**src/rtl/bit_serializer_if.sv**
```systemverilog
// bit_serializer_if: parallel word handshake in, serial bit stream with framing out
interface bit_serializer_if #(parameter int unsigned WIDTH = 5);
  logic [WIDTH-1:0] din;
  logic din_valid;
  logic din_ready;
  logic out;
  logic out_valid;
  logic sof;
  logic eof;
  modport master (output din, din_valid, input din_ready, out, out_valid, sof, eof);
  modport slave (input din, din_valid, output din_ready, out, out_valid, sof, eof);
endinterface

```
**src/rtl/bit_serializer.sv**
```systemverilog
// bit_serializer: shifts WIDTH-bit words out one bit per clock with sof/eof framing
module bit_serializer #(
  parameter int unsigned WIDTH = 5,
  parameter bit MSB_FIRST = 1'b1,
  parameter bit IDLE_BIT = 1'b0
) (
  input logic clk,
  input logic rst_n,
  bit_serializer_if.slave bus
);
  localparam int unsigned CW = $clog2(WIDTH);
  localparam logic [0:0] IDLE = 1'b0;
  localparam logic [0:0] SHIFT = 1'b1;
  logic [0:0] state_q, state_d;
  logic [WIDTH-1:0] sr_q, sr_d;
  logic [CW-1:0] cnt_q, cnt_d;
  logic last, accept;
  logic [WIDTH-1:0] shifted;
  assign last = state_q == SHIFT && cnt_q == CW'(WIDTH - 1);
  assign bus.din_ready = state_q == IDLE || last;
  assign accept = bus.din_valid && bus.din_ready;
  assign shifted = MSB_FIRST ? {sr_q[WIDTH-2:0], 1'b0} : {1'b0, sr_q[WIDTH-1:1]};
  // a new word on the last-bit edge overrides the return to IDLE, giving gapless streams
  always_comb begin
    state_d = accept ? SHIFT : (last ? IDLE : state_q);
    sr_d = accept ? bus.din : (state_q == SHIFT ? shifted : sr_q);
    cnt_d = accept ? '0 : (state_q == SHIFT ? cnt_q + 1'b1 : cnt_q);
  end
  always_ff @(posedge clk or negedge rst_n) begin
    if (!rst_n) begin
      state_q <= IDLE;
      sr_q <= '0;
      cnt_q <= '0;
    end else begin
      state_q <= state_d;
      sr_q <= sr_d;
      cnt_q <= cnt_d;
    end
  end
  assign bus.out_valid = state_q == SHIFT;
  assign bus.out = state_q == SHIFT ? (MSB_FIRST ? sr_q[WIDTH-1] : sr_q[0]) : IDLE_BIT;
  assign bus.sof = state_q == SHIFT && cnt_q == '0;
  assign bus.eof = last;
endmodule

```
**src/flat_wrapper.sv**
```systemverilog
// flat-port wrapper written by rule: the top's interface ports become plain ports
module bit_serializer_flat 
#(
  parameter int unsigned WIDTH = 5,
  parameter bit MSB_FIRST = 1'b1,
  parameter bit IDLE_BIT = 1'b0
)
  (clk, rst_n, bus_din, bus_din_valid, bus_din_ready, bus_out, bus_out_valid, bus_sof, bus_eof);
  bit_serializer_if #(.WIDTH(WIDTH)) bus_i ();
  input logic clk;
  input logic rst_n;
  input wire logic [$bits(bus_i.din)-1:0] bus_din;
  input wire logic [$bits(bus_i.din_valid)-1:0] bus_din_valid;
  output wire logic [$bits(bus_i.din_ready)-1:0] bus_din_ready;
  output wire logic [$bits(bus_i.out)-1:0] bus_out;
  output wire logic [$bits(bus_i.out_valid)-1:0] bus_out_valid;
  output wire logic [$bits(bus_i.sof)-1:0] bus_sof;
  output wire logic [$bits(bus_i.eof)-1:0] bus_eof;
  assign bus_i.din = bus_din;
  assign bus_i.din_valid = bus_din_valid;
  assign bus_din_ready = bus_i.din_ready;
  assign bus_out = bus_i.out;
  assign bus_out_valid = bus_i.out_valid;
  assign bus_sof = bus_i.sof;
  assign bus_eof = bus_i.eof;
  bit_serializer #(.WIDTH(WIDTH), .MSB_FIRST(MSB_FIRST), .IDLE_BIT(IDLE_BIT)) u_core (.clk(clk), .rst_n(rst_n), .bus(bus_i));
endmodule
```
**config.mk**
```make
export PLATFORM = asap7
export DESIGN_NAME = bit_serializer_flat
export DESIGN_NICKNAME = d
export VERILOG_FILES = /design/src/rtl/bit_serializer_if.sv /design/src/rtl/bit_serializer.sv /design/src/flat_wrapper.sv
export SDC_FILE = /design/constraint.sdc
export NUM_CORES = 1
export LEC_CHECK = 0
export CORE_UTILIZATION = 45
export CORNER = BC
export DETAILED_ROUTE_END_ITERATION = 6
export DONT_BUFFER_PORTS = 1
export GPL_ROUTABILITY_DRIVEN = 1
export PLACE_DENSITY = 0.66
export RECOVER_POWER = 50
export SLEW_MARGIN = 10
export SYNTH_ARGS = -nofsm -noshare
export SYNTH_HDL_FRONTEND = slang
export SYNTH_SLANG_ARGS = --single-unit
export TNS_END_PERCENT = 20
```
**constraint.sdc**
```tcl
# times in ps, capacitances in fF
create_clock -name clk -period 140 [get_ports clk]
set_input_delay 0 -clock clk [delete_from_list [all_inputs] [get_ports clk]]
set_output_delay 0 -clock clk [all_outputs]
set_load 0.5 [all_outputs]
```
==> reports/summary.txt, run 1 <==
Clock Power Share - 13.7%
Cts bufs inserted - 3
Ordered cell list for the critical path - BUFx6f > INVx6 > OA31x2 > AO222x2
Clock input transition at the sequential cells of the worst setup and hold paths - 13 ps
Die Y-Extent - 6.14 um
Synth warn - 1
Synthesis-stage register bit count - 9
Share of the yosys chip area belonging to registers - 44.2%
Worst max-slew margin expressed relative to the limit - 86.8%
Critical path endpoint category - register
# Max-Cap Violations - 0
CTS tree - done
Clock latency at the later pin of the worst-skew pair - 29 ps
Die footprint - 37.7 um^2
Cell area power density - 49800 mW/mm^2
Level count of the clock H-tree - 1
Global-route congestion overflow total - 0
Hold Crit Class - input port to register
Total count of max-transition violations in the final report - 0
Die span in x - 6.14 um
Total Power Consumption - 0.531 mW
Final core utilization - 64.1%
DRT Pass-1 Iters - 4
Setup repair after global routing missed its margin - yes
Final worst-path setup slack - 1.91 ps
Number of global-route vias before repair - 575
Diode insertion count for antenna repair - 0
Worst ir drop on vdd - 8880 uV
Count of final setup violators - 0
Worst slack after detailed placement - 2.64 ps
Weighted congestion reported at the end of routability-driven placement - 0.502
Initial standard-cell utilization of the core - 46.5%
Worst-case hold slack - 0.912 ps
Clock Sink Count - 9
Endpoint arrival time on the critical path - 153 ps
Final net count - 89
Critical path data required time - 155 ps
Area fraction of the dominant cell type after synthesis - 44.2%
Number of placed cells counting well taps - 87
Post-synthesis cell type with the largest combined area - DFFASRHQNx1_ASAP7_75t_R
Cell area after layout - 10.7 um^2
Launching element type of the critical path - register
Fin crit period - 138 ps
Vias - 570
Internal - 0.334 mW
Wire length of the first global-routing pass - 248 um
Combinational share of power - 53.5%
Post-route clock period utilization - 98.6%
Total I/O pin count - 13
Root buf cell - BUFx2_ASAP7_75t_R
Flop pwr share - 32.8%
Worst-Margin Slew - 42.3 ps
Peak fanout along the critical path - 7
Non-filler instance count after layout - 110
Violation count after the first detailed-route iteration - 9
Status - complete, no violations
Area after detailed placement - 8.95 um^2
Std-Cell Core Area - 16.6 um^2
Post-detailed-routing wire length - 152 um
Largest net degree at the start of global routing - 10
Final antenna-violating net count - 0
Hold violation total from the final report - 0
Largest cells by area after synthesis - DFFASRHQNx1_ASAP7_75t_R (44%), AO222x2_ASAP7_75t_R (9.1%), OAI21x1_ASAP7_75t_R (4.5%)
Growth of design area from synthesis to finish - 37.9%
Fmax - 7.24 GHz
Cell family contributing the most delay on the critical path - flip-flops
Deepest clock path buffer count - 2
Post-synthesis area per instance - 0.164 um^2
Highest cell delay on the worst timing path - 51 ps
Core Rows - 15
Synth cell types - 22
Buffers and inverters on the worst path - 2
Count of filler cells inserted in the layout - 95
Average detailed-routed wire length per instance - 1.38 um
Worst clock skew - 1.53 ps
Port buffer count - 0
Switching power share of the total - 37.0%
Global routing usage summed across all routing layers - 5.65%
Drc violations - 0
Fraction of layout cells with a size suffix above 1 - 50.0%
Cell with the biggest individual delay on the critical path - DFFASRHQNx1_ASAP7_75t_R
Synth Instances - 47
Total half-perimeter wirelength after legalization and detailed placement - 103 um
Total negative setup slack - 0 ps
Net Switching - 0.196 mW
Leakage power of the design - 5.28 nW
Via density per instance - 5.18
Post-synthesis instance area - 7.73 um^2
Category of the most critical setup path - register to register
## state kept, by name, indices dropped and copies added, names as in the netlist
| register | count |
|---|---|
| u_core.cnt_q | 3 |
| u_core.sr_q | 5 |
| u_core.bus.out_valid | 1 |
## cell families after synthesis
logic type / count (synthesis) / synth area share (%)
AOI/OAI and AO/OA: 13 / 25.5
and+or+nand+nor: 12 / 15.3
buffers and inverters: 11 / 12.5
DFF: 9 / 44.2
xor gates and xnor gates: 1 / 2.08
other: 1 / 0.566
## placed cells by master (no fill, tap or decap), types with 2 or more instances in the layout
cell / instances
OR3x1_ASAP7_75t_R: 2
BUFx6f_ASAP7_75t_R: 2
TIEHIx1_ASAP7_75t_R: 9
BUFx3_ASAP7_75t_R: 4
DFFASRHQNx1_ASAP7_75t_R: 9
NAND2x1_ASAP7_75t_R: 2
AO222x2_ASAP7_75t_R: 4
NOR2x1_ASAP7_75t_R: 2
AND3x1_ASAP7_75t_R: 2
AND2x4_ASAP7_75t_R: 2
BUFx2_ASAP7_75t_R: 22
INVx1_ASAP7_75t_R: 7
OAI21x1_ASAP7_75t_R: 3
## what timing repair did
item                       CTS  global route
hold buffers                19             0
setup buffers                0             1
setup endpoints to repair    0             6
hold endpoints to repair    18             0
resized for setup            0             1
## power by group through the flow
stage	clock [mW]	sequential, mW	combinational, mW
floorplan	0	0.168	0.239
global placement	0	0.176	0.255
detailed placement	0	0.176	0.258
CTS	0.0716	0.174	0.285
global route	0.0749	0.176	0.295
finish	0.0725	0.174	0.284
## synthesized netlist by cell type
cell                     number
NAND2x1_ASAP7_75t_R           2
OA22x2_ASAP7_75t_R            1
DFFASRHQNx1_ASAP7_75t_R       9
OA31x2_ASAP7_75t_R            1
TIEHIx1_ASAP7_75t_R           1
AND2x4_ASAP7_75t_R            2
AO222x2_ASAP7_75t_R           4
AO31x2_ASAP7_75t_R            1
OR3x1_ASAP7_75t_R             2
AND3x1_ASAP7_75t_R            2
AO21x1_ASAP7_75t_R            1
AO32x1_ASAP7_75t_R            1
INVx1_ASAP7_75t_R             7
AND2x2_ASAP7_75t_R            1
NOR2x1_ASAP7_75t_R            2
BUFx6f_ASAP7_75t_R            2
XNOR2x2_ASAP7_75t_R           1
INVx5_ASAP7_75t_R             1
OR4x1_ASAP7_75t_R             1
OAI21x1_ASAP7_75t_R           3
AOI21x1_ASAP7_75t_R           1
BUFx12f_ASAP7_75t_R           1
## per-layer routing
layer	vias to the layer above	track usage [%]	wire length, um
M6	0	0	0
M7	-	0	0
M4	11	3.07	15
M1	221	-	-
M5	0	3.52	5
M3	26	11.2	83
M2	312	10.2	48
## final timing paths
| kind | from | end | slack (ps) | depth (start not counted) |
|---|---|---|---|---|
| setup / recovery | u_core.bus.out_valid | u_core.sr_q[3] | 2 | 4 |
| hold / removal | bus_din[1] | u_core.sr_q[1] | 0.9 | 3 |
| setup reg to reg | u_core.bus.out_valid | u_core.sr_q[3] | 2 | 4 |
| hold reg to reg | u_core.sr_q[1] | u_core.sr_q[1] | 52 | 2 |
| max in group asynchronous | rst_n | u_core.cnt_q[2] | 125 | 4 |
| min in group asynchronous | rst_n | u_core.sr_q[2] | 3 | 4 |
## cell type report
class	instances	area, um^2	share of cell area (%)
timing repair buffer	24	1.95	18.3
sequential	9	3.41	32.0
tie	9	0.394	3.69
tap	30	0.875	8.21
inverter	8	0.423	3.97
multi-input combinational	26	3.31	31.1
clock buffer	4	0.292	2.74
## worst reg2reg max path, stage delays in order (launching register included)
cell	delay [ps]
DFFASRHQNx1_ASAP7_75t_R	51
BUFx6f_ASAP7_75t_R	21
INVx6_ASAP7_75t_R	8
OA31x2_ASAP7_75t_R	25
AO222x2_ASAP7_75t_R	20
No activity file was read; power rests on OpenSTA's default activity.
==> run 2: changes to the inputs <==
==> constraint.sdc (replaced) <==
# times in ps, capacitances in fF
create_clock -name clk -period 140 [get_ports clk]
set_input_delay 14 -clock clk [delete_from_list [all_inputs] [get_ports clk]]
set_output_delay 14 -clock clk [all_outputs]
set_load 5 [all_outputs]
==> run 2 against run 1 <==
Net effect:
- the flow now finishes with violations (setup timing)
- register-to-register slack worse by 8 ps
- count of clock-buffer cells in the layout unchanged
- setup slack worse by 11 ps
- clock power down 2%
- first-iteration DRC count down 100%
- critical path depth down 1
- critical path type is now register to primary output
- critical endpoint is now bus_din_ready
- largest cell class is now multi-input combinational cells
- largest power group unchanged
==> reports/summary.txt, run 2 (same netlist as run 1, synthesis figures left out) <==
Status - finished, violations left
Violated checks - setup timing
Clock latency at the later pin of the worst-skew pair - 28 ps
Final antenna-violating net count - 0
Total I/O pin count - 13
Number of placed cells counting well taps - 90
Final worst-path setup slack - -8.96 ps
Level count of the clock H-tree - 1
Worst-Margin Slew - 35.6 ps
Area of combinational cells with multiple inputs - 3.44 um^2
Clock Power Share - 11.5%
Total negative setup slack - -24.6 ps
Root buf cell - BUFx2_ASAP7_75t_R
Launching element type of the critical path - register
Buffers and inverters on the worst path - 2
Count of filler cells inserted in the layout - 83
Total half-perimeter wirelength after legalization and detailed placement - 103 um
Std-Cell Core Area - 16.6 um^2
Cell with the biggest individual delay on the critical path - DFFASRHQNx1_ASAP7_75t_R
FF-to-FF End - u_core.sr_q[0]
Worst max-slew margin expressed relative to the limit - 88.9%
Vias - 577
Worst reg-to-reg setup slack - -6 ps
Clock input transition at the sequential cells of the worst setup and hold paths - 13 ps
Deepest clock path buffer count - 2
Flop pwr share - 26.1%
Violation count after the first detailed-route iteration - 0
Total count of max-transition violations in the final report - 0
Cell depth of the worst hold path - 2
Register bank with the most flops - u_core.sr_q
Peak fanout along the critical path - 3
Most common library cell in the layout ignoring fill and taps - BUFx2_ASAP7_75t_R
Clock Sink Count - 9
Post-route clock period utilization - 106%
Internal - 0.375 mW
Count of final setup violators - 4
Core Rows - 15
Launching element of the worst setup path - u_core.bus.out_valid
Wire length of the first global-routing pass - 225 um
Net Switching - 0.239 mW
Die footprint - 37.7 um^2
Cell area power density - 57100 mW/mm^2
Non-filler instance count after layout - 109
Fmax - 6.71 GHz
Global-route congestion overflow total - 0
Global routing usage summed across all routing layers - 5.19%
Critical path data required time - 126 ps
Number of global-route vias before repair - 567
# Max-Cap Violations - 0
Growth of design area from synthesis to finish - 39.1%
Final core utilization - 64.6%
Endpoint arrival time on the critical path - 135 ps
Worst clock skew - 1.39 ps
Setup repair after global routing missed its margin - yes
Final net count - 88
DRT Pass-1 Iters - 1
Highest cell delay on the worst timing path - 48 ps
Combinational share of power - 62.3%
Sequential Area - 3.41 um^2
Switching power share of the total - 38.9%
Critical register-to-register path startpoint - u_core.bus.out_valid
Average detailed-routed wire length per instance - 1.33 um
Category of the most critical setup path - register to primary output
Drc violations - 0
Worst min-delay path startpoint - bus_din[1]
Post-detailed-routing wire length - 145 um
Critical path endpoint category - primary output
Die span in x - 6.14 um
Ordered cell list for the critical path - BUFx3 > AO21x1 > BUFx6f
Hold violation total from the final report - 0
Fin crit period - 149 ps
Leakage power of the design - 5.57 nW
Flip-flop count of the largest register, all copies and words added - 5
Diode insertion count for antenna repair - 0
Via density per instance - 5.29
Hold Crit Class - input port to register
Number of cells traversed by the worst register-to-register path - 5
Fraction of layout cells with a size suffix above 1 - 51.9%
Die Y-Extent - 6.14 um
CTS tree - done
End point of the worst hold path - u_core.sr_q[1]
Cts bufs inserted - 3
Weighted congestion reported at the end of routability-driven placement - 0.501
Commonest cells after routing, fill and taps aside - BUFx2_ASAP7_75t_R (14), BUFx3_ASAP7_75t_R (12), DFFASRHQNx1_ASAP7_75t_R (9), TIEHIx1_ASAP7_75t_R (9), INVx1_ASAP7_75t_R (7)
Largest net degree at the start of global routing - 10
Cell family contributing the most delay on the critical path - flip-flops
Port buffer count - 0
Worst ir drop on vdd - 10700 uV
Initial standard-cell utilization of the core - 46.5%
==> run 2: metal layers <==
layer / GRT usage [%] / routed length, um / vias to the layer above
M7: 0 / 0 / -
M6: 0 / 0 / 0
M5: 3.28 / 7 / 0
M4: 2.25 / 13 / 11
M3: 10.6 / 71 / 32
M2: 9.44 / 51 / 315
M1: - / - / 219
==> run 2: timing repair <==
item,CTS,global route
pin swaps,1,0
setup buffers,3,2
gates resized for setup,3,0
endpoints found under the setup margin,3,5
hold buffers,10,0
endpoints found under the hold margin,18,0
==> run 2: area by class of cell <==
class | count | area share, %
Clock buffer | 4 | 2.71
Inverter | 8 | 3.80
Multi-Input combinational cell | 26 | 32.0
Sequential cell | 9 | 31.8
Tap cell | 30 | 8.14
Tie cell | 9 | 3.66
Timing Repair Buffer | 23 | 17.9
==> run 2: worst max-delay path by stage <==
stage,slack [ps],depth (start not counted),endpoint
final,-9,3,bus_din_ready
after global routing,-13,3,bus_din_ready
after CTS,-9,3,bus_din_ready
after detailed placement,6,3,u_core.sr_q[4]
after global placement,8,3,u_core.sr_q[4]
after floorplan,6,4,u_core.sr_q[1]
==> run 2: power by group through the flow <==
stage                     logic (mW)  registers (mW)  clock network (mW)
after floorplan                0.275           0.168                   0
after global placement         0.309           0.174                   0
after detailed placement       0.310           0.175                   0
after CTS                      0.369           0.160              0.0722
after global routing           0.396           0.162              0.0750
final                          0.383           0.160              0.0708
==> run 2: per-stage QoR <==
step                hold WS, ps  total power, mW  worst slack, ps  area, um^2
floorplan                 -2.90            0.443             6.34        8.08
global placement          -2.74            0.483             7.69        9.16
detailed placement        -2.77            0.485             6.09        9.16
CTS                        2.41            0.602            -9.22        10.6
global route               1.76            0.633            -12.5        10.7
finish                     3.09            0.614            -8.96        10.7
==> run 3: changes to the inputs <==
--- a/config.mk
+++ b/config.mk
@@ -5,13 +5,16 @@
 export SDC_FILE = /design/constraint.sdc
 export NUM_CORES = 1
 export LEC_CHECK = 0
-export CORE_UTILIZATION = 45
+export BUFFER_PORTS_ARGS = -buffer_cell BUFx2_ASAP7_75t_R
+export CELL_PAD_IN_SITES_DETAIL_PLACEMENT = 1
+export CELL_PAD_IN_SITES_GLOBAL_PLACEMENT = 2
+export CORE_UTILIZATION = 32
 export CORNER = BC
 export DETAILED_ROUTE_END_ITERATION = 6
-export DONT_BUFFER_PORTS = 1
 export GPL_ROUTABILITY_DRIVEN = 1
-export PLACE_DENSITY = 0.66
+export PLACE_DENSITY = 0.76
 export RECOVER_POWER = 50
+export SETUP_SLACK_MARGIN = 50.0
 export SLEW_MARGIN = 10
 export SYNTH_ARGS = -nofsm -noshare
 export SYNTH_HDL_FRONTEND = slang
==> run 3 against run 2 <==
Net effect:
- the flow still finishes with violations (setup timing)
- critical path type unchanged
- setup slack lost 5.5 ps
- count of clock-buffer cells in the layout is the same
- cell count up 7.3%
- sequential share of layout area is 1.0 points lower
- non-clock buffer count grew 4
- largest cell class is now flip-flops and latches
- combinational power increased by 1%
- critical path depth rose by 1
- power grew 0.75%
- critical endpoint is now bus_sof
- global-route usage fell by 0.77 points
- die area grew 27%
- sequential cell count unchanged
==> reports/summary.txt, run 3 (same netlist as run 1, synthesis figures left out) <==
Register bank with the most flops - u_core.sr_q
Std-Cell Core Area - 22.3 um^2
Clock Power Share - 11.6%
Most common library cell in the layout ignoring fill and taps - BUFx3_ASAP7_75t_R
Violated checks - setup timing
Commonest cells after routing, fill and taps aside - BUFx3_ASAP7_75t_R (15), BUFx2_ASAP7_75t_R (14), DFFASRHQNx1_ASAP7_75t_R (9), TIEHIx1_ASAP7_75t_R (9), INVx1_ASAP7_75t_R (7)
Die Y-Extent - 6.91 um
Switching power share of the total - 38.9%
Weighted congestion reported at the end of routability-driven placement - 0.460
Category of the most critical setup path - register to primary output
Highest cell delay on the worst timing path - 52 ps
Number of placed cells counting well taps - 103
Root buf cell - BUFx2_ASAP7_75t_R
Drc violations - 0
# Max-Cap Violations - 0
Critical path endpoint category - primary output
Hold Crit Class - input port to register
Worst ir drop on vdd - 12600 uV
Cell with the biggest individual delay on the critical path - DFFASRHQNx1_ASAP7_75t_R
Total count of max-transition violations in the final report - 0
Global routing usage summed across all routing layers - 4.42%
Global-route congestion overflow total - 0
Endpoint arrival time on the critical path - 140 ps
Internal - 0.378 mW
Fin crit period - 154 ps
Vias - 584
Flop pwr share - 25.9%
Net Switching - 0.241 mW
Area after detailed placement - 9.89 um^2
Launching element type of the critical path - register
Non-filler instance count after layout - 117
Level count of the clock H-tree - 1
DRT Pass-1 Iters - 2
Cell depth of the worst hold path - 2
Combinational share of power - 62.5%
Worst clock skew - 1.50 ps
Via density per instance - 4.99
Post-route clock period utilization - 110%
Final worst-path setup slack - -14.5 ps
Ordered cell list for the critical path - BUFx6f > INVx5 > AND3x1 > BUFx3
Clock input transition at the sequential cells of the worst setup and hold paths - 13 ps
CTS tree - done
Worst max-slew margin expressed relative to the limit - 89.8%
Average detailed-routed wire length per instance - 1.36 um
Violation count after the first detailed-route iteration - 2
Post-detailed-routing wire length - 159 um
Diode insertion count for antenna repair - 0
Clock Sink Count - 9
Cell area after layout - 11.1 um^2
Total negative setup slack - -80.9 ps
Deepest clock path buffer count - 2
Fmax - 6.47 GHz
Cell area power density - 55700 mW/mm^2
Total I/O pin count - 13
Final net count - 92
Number of global-route vias before repair - 583
Count of final setup violators - 11
Growth of design area from synthesis to finish - 43.8%
Worst-case hold slack - 2.51 ps
Clock latency at the later pin of the worst-skew pair - 28 ps
Peak fanout along the critical path - 4
Leakage power of the design - 5.87 nW
Die span in x - 6.91 um
Initial standard-cell utilization of the core - 34.6%
Total half-perimeter wirelength after legalization and detailed placement - 122 um
Cts bufs inserted - 3
Status - finished, violations left
Worst-Margin Slew - 32.6 ps
Core Rows - 17
Setup repair after global routing missed its margin - yes
Port buffer count - 12
Critical path data required time - 126 ps
Flip-flop count of the largest register, all copies and words added - 5
Hold violation total from the final report - 0
Largest net degree at the start of global routing - 10
Number of cells traversed by the worst register-to-register path - 5
Die footprint - 47.8 um^2
Fraction of layout cells with a size suffix above 1 - 51.8%
Wire length of the first global-routing pass - 268 um
Worst reg-to-reg setup slack - -7 ps
Final antenna-violating net count - 0
-- run 3: metal layers --
layer	global-route usage (%)	wire, um	vias to the layer above
M5	2.63	8	0
M7	0	0	-
M3	8.13	75	25
M1	-	-	227
M2	10.1	66	324
M4	0.858	8	8
M6	0	0	0
-- run 3: final cells by class --
type | count | area [um^2]
Clock buffer | 4 | 0.292
Inverter | 8 | 0.408
Tap cell | 34 | 0.991
Timing Repair Buffer | 27 | 2.30
Sequential cell | 9 | 3.41
Multi-Input combinational cell | 26 | 3.31
Fill cell | 158 | 11.2
Tie cell | 9 | 0.394
-- run 3: power groups by stage --
stage          clock (mW)  sequential (mW)  combinational, mW
2_1_floorplan           0            0.167              0.275
3_3_place_gp            0            0.179              0.314
3_5_place_dp            0            0.180              0.316
4_1_cts            0.0728            0.161              0.379
5_1_grt            0.0752            0.163              0.401
6_report           0.0715            0.160              0.387
-- run 3: what timing repair did --
action	CTS	global route
gates resized for setup	5	1
endpoints found under the setup margin	14	14
setup buffers	6	1
hold buffers	3	0
endpoints found under the hold margin	10	0
-- run 3: critical path, delay by kind of cell (launching register included) --
kind / cells / cell delay, ps
buffers and inverters: 3 / 41
DFF: 1 / 52
and+or+nand+nor: 1 / 18
-- run 3: metrics by stage --
stage	setup slack [ps]	total power, mW	util (%)
6_report	-14.5	0.619	49.8
3_5_place_dp	-2.28	0.496	44.3
2_1_floorplan	8.66	0.442	-
3_3_place_gp	-2.00	0.492	44.3
5_1_grt	-20.2	0.639	49.8
4_1_cts	-14.9	0.612	49.3
-- run 3: worst paths after layout --
check                                        to            startpoint
worst max register to register   u_core.sr_q[2]  u_core.bus.out_valid
worst min-delay path             u_core.sr_q[1]            bus_din[1]
worst min register to register   u_core.sr_q[0]        u_core.sr_q[0]
worst max-delay path                    bus_sof  u_core.bus.out_valid
min in group asynchronous       u_core.cnt_q[1]                 rst_n
max in group asynchronous        u_core.sr_q[3]                 rst_n
